<file path="config.mk">
export PLATFORM = ihp-sg13g2
export DESIGN_NAME = gpzda_sender_flat
export DESIGN_NICKNAME = d
export VERILOG_FILES = /design/src/rtl/gpzda_sender_if.sv /design/src/rtl/gpzda_sender.sv /design/src/flat_wrapper.sv
export SDC_FILE = /design/constraint.sdc
export NUM_CORES = 1
export LEC_CHECK = 0
export BUFFER_PORTS_ARGS = -buffer_cell sg13g2_buf_2
export CAP_MARGIN = 20
export CORE_MARGIN = 20
export CORE_UTILIZATION = 45
export CTS_BUF_LIST = sg13g2_buf_4 sg13g2_buf_8
export DETAILED_ROUTE_END_ITERATION = 8
export HOLD_SLACK_MARGIN = 0.02
export PLACE_DENSITY = 0.64
export SYNTH_ARGS = -nofsm -noshare
export SYNTH_HDL_FRONTEND = slang
export SYNTH_SLANG_ARGS = --single-unit
</file>
<file path="constraint.sdc">
create_clock -name clock -period 1.7 [get_ports clock]
set_input_delay 0.085 -clock clock [delete_from_list [all_inputs] [get_ports clock]]
set_output_delay 0.085 -clock clock [all_outputs]
set_load 0.02 [all_outputs]
</file>
<file path="src/rtl/gpzda_sender_if.sv">
// Byte stream from the ZDA sentence generator to the UART transmitter.
// The master presents out_data/out_valid; the slave answers with out_ready.
interface gpzda_sender_if #(
    parameter int B = 8
);
    logic [B-1:0] out_data;
    logic         out_valid;
    logic         out_ready;

    modport master (
        output out_data,
        output out_valid,
        input  out_ready
    );

    modport slave (
        input  out_data,
        input  out_valid,
        output out_ready
    );
endinterface

</file>
<file path="src/rtl/gpzda_sender.sv">
// Builds one "$GPZDA,hhmmss.00,dd,mm,yyyy,00,00*CC\r\n" sentence from BCD
// fields and streams it byte by byte with its NMEA XOR checksum.
module gpzda_sender #(
    parameter int           B         = 8,
    parameter logic [6*B-1:0] ZoneField = ",00,00"
) (
    input  logic          clock,
    input  logic          reset_n,
    input  logic          start,
    input  logic [23:0]   time_bcd,
    input  logic [7:0]    day_bcd,
    input  logic [7:0]    month_bcd,
    input  logic [15:0]   year_bcd,
    gpzda_sender_if.master tx,
    output logic          busy,
    output logic          done
);

    typedef enum logic [2:0] {
        IDLE,
        BODY,
        SUM_HI,
        SUM_LO,
        CR,
        LF
    } state_t;

    state_t       state;
    logic [B-1:0] data_q;
    logic         valid_q;
    logic [7:0]   chk_q;
    logic [5:0]   idx_q;
    logic [5:0]   idx_n;
    logic         xfer;

    logic [23:0]  time_q;
    logic [7:0]   day_q;
    logic [7:0]   month_q;
    logic [15:0]  year_q;

    logic [B-1:0] body [34];

    function automatic logic [7:0] dig(input logic [3:0] n);
        return {4'h3, n};
    endfunction

    function automatic logic [7:0] hex(input logic [3:0] n);
        return (n < 4'd10) ? (8'h30 + {4'h0, n}) : (8'h37 + {4'h0, n});
    endfunction

    assign tx.out_data  = data_q;
    assign tx.out_valid = valid_q;
    assign xfer         = valid_q & tx.out_ready;
    assign idx_n        = idx_q + 6'd1;

    // Byte table of the sentence body, indexed by byte position.
    always_comb begin
        body[0]  = "$";
        body[1]  = "G";
        body[2]  = "P";
        body[3]  = "Z";
        body[4]  = "D";
        body[5]  = "A";
        body[6]  = ",";
        body[7]  = dig(time_q[23:20]);
        body[8]  = dig(time_q[19:16]);
        body[9]  = dig(time_q[15:12]);
        body[10] = dig(time_q[11:8]);
        body[11] = dig(time_q[7:4]);
        body[12] = dig(time_q[3:0]);
        body[13] = ".";
        body[14] = "0";
        body[15] = "0";
        body[16] = ",";
        body[17] = dig(day_q[7:4]);
        body[18] = dig(day_q[3:0]);
        body[19] = ",";
        body[20] = dig(month_q[7:4]);
        body[21] = dig(month_q[3:0]);
        body[22] = ",";
        body[23] = dig(year_q[15:12]);
        body[24] = dig(year_q[11:8]);
        body[25] = dig(year_q[7:4]);
        body[26] = dig(year_q[3:0]);
        body[27] = ZoneField[47:40];
        body[28] = ZoneField[39:32];
        body[29] = ZoneField[31:24];
        body[30] = ZoneField[23:16];
        body[31] = ZoneField[15:8];
        body[32] = ZoneField[7:0];
        body[33] = "*";
    end

    always_ff @(posedge clock) begin
        if (!reset_n) begin
            state   <= IDLE;
            data_q  <= '0;
            valid_q <= 1'b0;
            busy    <= 1'b0;
            done    <= 1'b0;
            chk_q   <= '0;
            idx_q   <= '0;
        end else begin
            done <= 1'b0;
            unique case (state)
                IDLE: begin
                    if (start) begin
                        time_q  <= time_bcd;
                        day_q   <= day_bcd;
                        month_q <= month_bcd;
                        year_q  <= year_bcd;
                        chk_q   <= '0;
                        idx_q   <= '0;
                        data_q  <= 8'h24;
                        valid_q <= 1'b1;
                        busy    <= 1'b1;
                        state   <= BODY;
                    end
                end
                BODY: begin
                    if (xfer) begin
                        // Checksum covers everything between "$" and "*".
                        if (idx_q != 6'd0 && idx_q <= 6'd32) begin
                            chk_q <= chk_q ^ data_q;
                        end
                        if (idx_q == 6'd33) begin
                            data_q <= hex(chk_q[7:4]);
                            state  <= SUM_HI;
                        end else begin
                            idx_q  <= idx_n;
                            data_q <= body[idx_n];
                        end
                    end
                end
                SUM_HI: begin
                    if (xfer) begin
                        data_q <= hex(chk_q[3:0]);
                        state  <= SUM_LO;
                    end
                end
                SUM_LO: begin
                    if (xfer) begin
                        data_q <= 8'h0D;
                        state  <= CR;
                    end
                end
                CR: begin
                    if (xfer) begin
                        data_q <= 8'h0A;
                        state  <= LF;
                    end
                end
                LF: begin
                    if (xfer) begin
                        valid_q <= 1'b0;
                        busy    <= 1'b0;
                        done    <= 1'b1;
                        state   <= IDLE;
                    end
                end
                default: state <= IDLE;
            endcase
        end
    end

endmodule

</file>
<file path="src/flat_wrapper.sv">
// flat-port wrapper written by rule: the top's interface ports become plain ports
module gpzda_sender_flat 
#(
    parameter int           B         = 8,
    parameter logic [6*B-1:0] ZoneField = "      "
)
  (clock, reset_n, start, time_bcd, day_bcd, month_bcd, year_bcd, busy, done, tx_out_data, tx_out_valid, tx_out_ready);
  gpzda_sender_if #(.B(B)) tx_i ();
  input  logic clock;
  input  logic reset_n;
  input  logic start;
  input  logic [23:0] time_bcd;
  input  logic [7:0] day_bcd;
  input  logic [7:0] month_bcd;
  input  logic [15:0] year_bcd;
  output logic busy;
  output logic done;
  output wire logic [$bits(tx_i.out_data)-1:0] tx_out_data;
  output wire logic [$bits(tx_i.out_valid)-1:0] tx_out_valid;
  input wire logic [$bits(tx_i.out_ready)-1:0] tx_out_ready;
  assign tx_out_data = tx_i.out_data;
  assign tx_out_valid = tx_i.out_valid;
  assign tx_i.out_ready = tx_out_ready;
  gpzda_sender #(.B(B), .ZoneField(ZoneField)) u_core (.clock(clock), .reset_n(reset_n), .start(start), .time_bcd(time_bcd), .day_bcd(day_bcd), .month_bcd(month_bcd), .year_bcd(year_bcd), .tx(tx_i), .busy(busy), .done(done));
endmodule
</file>
---- Word level (Yosys, flattened, before mapping) ----
Cells that the tools add are included.
operators by class
  $add $sub $neg .......................... 5
  magnitude comparators ................... 4
  equal/unequal tests ..................... 15
  muxes and demuxes ....................... 32
  bitwise operators ....................... 3
  reduce and logical (&&, ||, !) cells .... 13
operators by type and width
  kind                 number
  $mux 8               13
  $bmux 8 s6           1
  $pmux 8 s5           1
  $add 6x4->7 const A  4
  $mux 3               7
  $mux 6               3
  $pmux 3 s6           1
  $pmux 8 s2           1
  $ne 2x1->1 const B   7
  $pmux 6 s2           1
  $lt 4x4->1 const B   2
  $reduce_and 4->1     2
  $xor 8x8->8          1
  $ge 7x7->1 const B   1
  $not 6->7            1
  $reduce_and 7->1     1
  $add 6x1->6 const B  1
  $eq 3x2->1 const B   2
  $eq 3x3->1 const B   2
  $eq 6x6->1 const B   1
  $le 6x6->1 const B   1
  $reduce_and 3->1     2
  $reduce_and 6->1     1
  $reduce_bool 6->1    1
  10 further kinds     14
word-level totals
  register bits ........................... 83
  input bits .............................. 60
  output and inout port bits .............. 11
  logic and storage cells ................. 82

---- Depth between registers and ports, before layout ----
Gate-level depths: netlist (run 1).
  word-level depth ........................ 8
  depth in mapped cells ................... 10

---- Worst setup path before layout (run 1) ----
No wires, ideal clock.
  path type ............................... register -> register
  start ................................... register, netlist name u_core.busy
  end ..................................... register u_core.month_q[2]
  library setup time ...................... 0.118 ns
  data arrival time ....................... 1.179 ns
  slack ................................... 0.403 ns
  stages on the path, launching flop included .. 11
  buffers on the path ..................... 5
  cell sequence ........................... dfrbpq_1 > and3_2 > buf_8 > nor2_1 > nor2b_2 > buf_4 > nand3_1 > buf_1 > buf_8 > buf_8 > mux2_1
RTL lines
  element                 RTL line             source
  end signal: assignment  gpzda_sender.sv:110  month_q <= month_bcd;
  end: declaration        gpzda_sender.sv:38   logic [7:0] month_q;

---- Worst setup path in the final report (run 1) ----
  start ................................... register u_core.idx_q[2]
  end ..................................... register u_core.data_q[3] (netlist: u_core.tx.out_data[3])
on the way
  cells in the longest elaborated chain, start to end .. 8
ends and longest elaborated chain
  element                                     RTL line             source
  start: declaration                          gpzda_sender.sv:32   logic [5:0] idx_q;
  start signal: assignment                    gpzda_sender.sv:130  idx_q <= idx_n;
  $add 6x1->6                                 gpzda_sender.sv:54   assign idx_n = idx_q + 6'd1;
  $not 6->7 (not written as such)             gpzda_sender.sv:131  data_q <= body[idx_n];
  $bmux 8 s6                                  gpzda_sender.sv:131
  $mux 8 (not written as such) (2 in series)  gpzda_sender.sv:131
  $mux 8 (*)                                  gpzda_sender.sv:126  if (idx_q == 6'd33) begin
  $mux 8 (*)                                  gpzda_sender.sv:121  if (xfer) begin
  $pmux 8 s5 (*)                              gpzda_sender.sv:105  unique case (state)
  end signal: assignment                      gpzda_sender.sv:127  data_q <= hex(chk_q[7:4]);
  end signal: assignment                      gpzda_sender.sv:131
  end signal: assignment                      gpzda_sender.sv:137  data_q <= hex(chk_q[3:0]);
  end: declaration                            gpzda_sender.sv:29   logic [B-1:0] data_q;
Every way passes the cells marked *; elsewhere a longest branch is shown, timed or not. The select of a mux whose other input is x is not followed.
A chain may end at the register's enable or synchronous reset.

==> flow_summary.toml, run 1 <==
[clock_tree]
clock_latency_ns = 0.34
htree_levels = 4
cts.sinks = 82
clk_pin_slew_worst_paths_ns = 0.04
cts_buffers = 17
cts.path.max_buffers = 2
ctsRootBufferMaster = "buf_4"
tritoncts = "built"

[floorplan]
die_h_um = 178.0
row_count = 35
io-pin-count = 71
dieArea_um2 = 31680
tapCellCount = 0
start_util_pct = 47.02
core_region_area_um2 = 18230
die_x_um = 178.0

[cells_and_area]
area_growth_pct = 28.96
antennaDiodeCount = 0
drive_gt1_share_pct = 13.52
final_area_um2 = 11050
instances_no_fill = 732
fin_nets = 780
fill_cells = 948

[outcome]
violations = "fanout limit"
status = "complete, but fails checks"

[timing]
finalSetupViolCount = 0
post-route-period-util_pct = 89.65
finalMaxSlewViolations = 0
skew_ns = 0.003600
tightest_slew_ns = 0.4167
layout_min_cycle_time_ns = 1.524
finalHoldViolCount = 0
fmax_mhz = 656.2
rsz0062_at_grt = "no"
slew_headroom_pct = 83.38
fin_setup_tns_ns = 0
setup_ws_ns = 0.1760
drv_fanout = 1

[global_routing]
grt-ovfl-total = 0
grt_pass1_wl_mm = 27.81
grt_usage_pct = 7.730
antenna_found_initial = 0
grt_max_degree = 17
grt_pass1_vias = 4339

[logic_synthesis]
muxShareOfSynthArea_pct = 15.05
synthCells = 482
syn-cell-area_um2 = 8569
yosys.area_share.simple_pct = 16.26
ys.flop_type = "dfrbpq_1"
synth_top_area_share_pct = 46.88
synth_comb_area_leader = "simple AND/OR/NAND/NOR gates"
synth_area_leaders = "dfrbpq_1, mux2_1, o21ai_1"
seq_area_frac_synth_pct = 46.88
yosys_warnings = 1
synth_top_cell_by_area = "dfrbpq_1"
ys_ff_latch = 82
postSynthAreaPerCell_um2 = 17.78
synth_xor_area_share_pct = 2.033
synth_compound_area_share_pct = 12.49
yosysUniqueCellTypes = 38

[power_and_ir_drop]
seqPwrFrac_pct = 62.2
vdd_drop_max_mv = 14.22
leakagePower_nw = 522.0
power.total_mw = 5.132
internal_power_mw = 4.189
swShare_pct = 18.37
p_clk_share_pct = 25.0
comb_power_share_pct = 12.8
powerDensity_nw_per_um2 = 464.4
p_sw_mw = 0.9428

[placement]
place_congestion = 0.5093
pre_cts_slack_ns = 0.1834
dp.cells = 643
dp_hpwl_mm = 13.45
portBuffers = 69
dpl_cell_area_um2 = 9636

[route]
drtPass1Iterations = 4
drc_errors = 0
vias_per_cell = 5.537
wl_per_cell_um = 23.99
antenna_left = 0
wirelength_mm = 17.56
drt_iter0_markers = 231
dr_total_vias = 4053

[min_path]
holdPathStages = 4
hp-class = "in2reg"
hold_start = "tx_out_ready"
holdPathEnd = "u_core.busy$_SDFFE_PN0P_"

[job]
max-cap-violations = 0

[worst_setup_path]
worstPathMaxFanout = 8
cp.arrival_ns = 1.74
critPathKind = "reg2reg"
cp-start-kind = "register"
timing.rr.start = "u_core.idx_q[2]$_SDFFE_PN0P_"
crit_path_end_kind = "register"
reg2reg_depth = 9
cp_data_required_time_ns = 1.91
r2r-end = "u_core.tx.out_data[3]$_SDFFE_PN0P_"
r2r_slack_ns = 0.18
cp-startpoint = "u_core.idx_q[2]$_SDFFE_PN0P_"
==> stage by stage <==
| step | hold WS (ns) | util, % |
|---|---|---|
| after floorplan | 0.2076 | - |
| after global placement | 0.2768 | 52.87 |
| after detailed placement | 0.2776 | 52.87 |
| after CTS | 0.07392 | 60.64 |
| after global routing | 0.08308 | 60.64 |
| final | 0.09071 | 60.64 |
==> critical path: stages, from the launching register on <==
cell      delay, ns
dfrbpq_1       0.27
buf_1          0.18
buf_1          0.15
buf_1          0.16
nor3_1         0.07
a21oi_1        0.09
a21o_1         0.12
a21oi_1        0.08
or3_1          0.19
a21oi_1        0.08
==> how the worst max path moves through the flow <==
stage                                          to  slack (ns)  cells after the start
6_report       u_core.tx.out_data[3]$_SDFFE_PN0P_        0.18                      9
2_1_floorplan         u_core.month_q[2]$_DFFE_PP_        0.40                     10
3_5_place_dp            u_core.day_q[6]$_DFFE_PP_        0.18                      7
4_1_cts                 u_core.day_q[6]$_DFFE_PP_        0.18                      7
5_1_grt              u_core.chk_q[4]$_SDFFE_PN0P_        0.05                      7
3_3_place_gp   u_core.tx.out_data[3]$_SDFFE_PN0P_        0.22                      9
==> per-layer routing <==
| metal | global-route usage (%) | vias up | wire length [um] |
|---|---|---|---|
| Metal5 | 0 | - | 12 |
| Metal4 | 0 | 2 | 383 |
| Metal3 | 11.79 | 76 | 7450 |
| Metal2 | 20.09 | 1801 | 9713 |
| Metal1 | - | 2174 | - |
==> cell usage in the layout, fill, tap and decap left out, types with 19 or more instances in the layout <==
| master | n |
|---|---|
| o21ai_1 | 40 |
| nand2_1 | 20 |
| dfrbpq_1 | 82 |
| buf_1 | 47 |
| buf_2 | 71 |
| nor2_1 | 37 |
| tiehi | 82 |
| inv_1 | 29 |
| mux2_1 | 69 |
| a21oi_1 | 35 |
| nor3_1 | 19 |
| dlygate4sd3_1 | 58 |
==> synth_stat cells (2+ instances only) <==
cell      count
a21o_1        5
a21oi_1      35
a221oi_1     12
a22oi_1      14
and2_1        5
and3_1        2
buf_1         9
buf_2        13
buf_4         7
buf_8        10
dfrbpq_1     82
inv_1        15
mux2_1       69
nand2_1      20
nand2b_1     15
nand3_1      18
nand4_1       4
nor2_1       37
nor2_2        3
nor2b_1      11
nor2b_2       2
nor3_1       19
nor4_1        4
o21ai_1      40
or2_1         4
or3_1         5
xnor2_1       6
xor2_1        6
==> power by group through the flow <==
stage	Clock (mW)	Combinational [mW]	Sequential, mW
after floorplan	0	0.445	3.17
after global placement	0	0.555	3.22
after detailed placement	0	0.568	3.23
after CTS	1.32	0.654	3.20
after global routing	1.38	0.720	3.23
final	1.28	0.655	3.19
==> flip-flops by register name (all words and copies together) (netlist names) <==
name                flops
u_core.time_q          24
u_core.year_q          16
u_core.chk_q            8
u_core.day_q            8
u_core.month_q          8
u_core.tx.out_data      7
u_core.idx_q            6
u_core.state            3
u_core.busy             1
u_core.done             1
==> cell families (layout without fill, tap and decap cells) <==
family | after synthesis | after routing
and+or+nand+nor | 155 | 155
AOI/OAI and AO/OA | 106 | 106
DFF | 82 | 82
muxes | 70 | 70
buffers and inverters | 55 | 224
xor gates and xnor gates | 12 | 12
other | 2 | 83
==> area by class of cell <==
cell class              count  area [um2]  area share (%)
clock buffers              17       391.9           3.546
flip-flops and latches     82        4017           36.35
repair buffers            177        1947           17.62
clock inverters            14       76.20          0.6895
multi-input cells         343        3928           35.54
tie cells                  83       602.4           5.451
inverters                  16       88.91          0.8045
==> repair_timing <==
action	4_1_cts	5_1_grt
setup buffers	0	0
hold buffers	58	0
resized for setup	0	0
endpoints found under the hold margin	58	0
No activity file was read; power rests on OpenSTA's default activity.
==> run 2: changes to the inputs <==
Clock period 1.7 ns to 2 ns, I/O delays scaled along.
==> run 2 against run 1 <==
Combinational power shrank 15%; the run still ends with fanout limit unresolved; first-iteration DRC count shrank 8.7%; non-clock buffer count decreased by 10; maximum frequency fell by 2.0%; cell count is 1.4% lower; utilization shrank 0.38 points; routed wire length rose by 1.1%; worst setup slack better by 0.27 ns; sequential cell count unchanged; global-route usage is essentially flat; cell area fell by 0.62%; clock skew rose by 0.0021 ns.
==> flow_summary.toml, run 2 (synthesis results as in run 1) <==
[outcome]
status = "complete, but fails checks"
violations = "fanout limit"

[worst_setup_path]
cp.arrival_ns = 1.78
crit_top_cell = "a21oi_1"
cpMaxStageDelayCell = "dfrbpq_1"
crit_family = "compound AO/OA/AOI/OAI gates"
cp_num_buf_inv = 2
r2r_slack_ns = 0.44
critPathKind = "reg2reg"
worstPathMaxFanout = 8
path_cells = "buf_1, buf_1, nor2b_1, a21oi_1, a21o_1, a21oi_1, a21oi_1, a21o_1"
max_stage_delay_ns = 0.25
cp-start-kind = "register"
cp_data_required_time_ns = 2.22
crit_path_end_kind = "register"

[floorplan]
dieArea_um2 = 31680
row_count = 35
start_util_pct = 47.02
core_region_area_um2 = 18230
tapCellCount = 0
die_x_um = 178.0
io-pin-count = 71
die_h_um = 178.0

[global_routing]
grt_pass1_vias = 4317
grt_usage_pct = 7.755
grt_max_degree = 17
antenna_found_initial = 0
grt_pass1_wl_mm = 27.93
grt-ovfl-total = 0

[timing]
layout_min_cycle_time_ns = 1.555
post-route-period-util_pct = 77.77
fin_setup_tns_ns = 0
rsz0062_at_grt = "no"
fmax_mhz = 642.9
finalMaxSlewViolations = 0
slew_headroom_pct = 82.76
finalSetupViolCount = 0
drv_fanout = 1
setup_ws_ns = 0.4445
finalHoldViolCount = 0
tightest_slew_ns = 0.4323
skew_ns = 0.005747

[clock_tree]
post_cts_resized = 0
cts_hold_buf = 58
cts_buffers = 17
htree_levels = 4
ctsRootBufferMaster = "buf_4"
cts.sinks = 82
tritoncts = "built"
cts.path.max_buffers = 2
clk_pin_slew_worst_paths_ns = 0.04
clock_latency_ns = 0.34
post-cts-setup-buffers = 0

[cells_and_area]
fin_nets = 770
antennaDiodeCount = 0
largest_registers = "u_core.time_q x24, u_core.year_q x16"
area_growth_pct = 28.16
top_register = "u_core.time_q"
drive_gt1_share_pct = 13.99
largest_reg_flops = 24
fill_cells = 965
final_area_um2 = 10980
final_cell_mix = "dfrbpq_1, tiehi, buf_2"
instances_no_fill = 722

[placement]
pre_cts_slack_ns = 0.4686
dpl_cell_area_um2 = 9567
portBuffers = 69
place_congestion = 0.5091
dp.cells = 633
dp_hpwl_mm = 13.63

[power_and_ir_drop]
powerDensity_nw_per_um2 = 396.6
swShare_pct = 18.27
p_clk_share_pct = 24.9
seqPwrFrac_pct = 62.4
internal_power_mw = 3.560
comb_power_share_pct = 12.7
leakagePower_nw = 522.3
p_sw_mw = 0.7959
vdd_drop_max_mv = 5.690

[job]
max-cap-violations = 0

[min_path]
hp-class = "in2reg"

[route]
drc_errors = 0
dr_total_vias = 4100
drtPass1Iterations = 4
wirelength_mm = 17.75
wl_per_cell_um = 24.58
vias_per_cell = 5.679
drt_iter0_markers = 211
antenna_left = 0
run 2: changes by cell type in the layout (fill, tap and decap cells not counted):
cell and delta:
buf_1 -12, buf_2 +2
run 2: cell type report:
cell class              instances  area [um2]  share of cell area, %
inverters                      16       88.91                 0.8095
clock buffers                  17       391.9                  3.568
flip-flops and latches         82        4017                  36.58
multi-input cells             343        3928                  35.77
clock inverters                14       76.20                 0.6939
repair buffers                167        1878                  17.10
tie cells                      83       602.4                  5.485
run 2: worst paths after layout:
check	start	to	cells past startpoint
worst min-delay path	tx_out_ready	u_core.done$_SDFF_PN0_	3
worst max register to register	u_core.idx_q[2]$_SDFFE_PN0P_	u_core.tx.out_data[2]$_SDFFE_PN0P_	8
worst max-delay path	u_core.idx_q[2]$_SDFFE_PN0P_	u_core.tx.out_data[2]$_SDFFE_PN0P_	8
worst min register to register	u_core.chk_q[7]$_SDFFE_PN0P_	u_core.chk_q[7]$_SDFFE_PN0P_	2
run 2: stage by stage:
stage	utilization, %	hold WS (ns)	power, mW
2_1_floorplan	-	0.2226	3.069
3_3_place_gp	52.49	0.2840	3.218
3_5_place_dp	52.49	0.2855	3.227
4_1_cts	60.26	0.04858	4.389
5_1_grt	60.26	0.05670	4.528
6_report	60.26	0.07057	4.356
run 2: tightest hold or removal path, stage by stage:
cell and delay [ns]:
buf_2 0.07, nand2_1 0.11, nor4_1 0.08
run 2: power by group through the flow:
stage               Combinational [mW]  Sequential [mW]  Clock, mW
finish                           0.554             2.72       1.09
global route                     0.610             2.75       1.17
CTS                              0.551             2.73       1.11
detailed placement               0.478             2.75          0
global placement                 0.469             2.75          0
floorplan                        0.378             2.69          0
run 2: per-layer routing:
layer / up-vias / routed length (um) / global-route usage, %
Metal1: 2148 / - / -
Metal2: 1857 / 9558 / 19.73
Metal3: 95 / 7693 / 12.07
Metal4: 0 / 493 / 0.1152
Metal5: - / 0 / 0
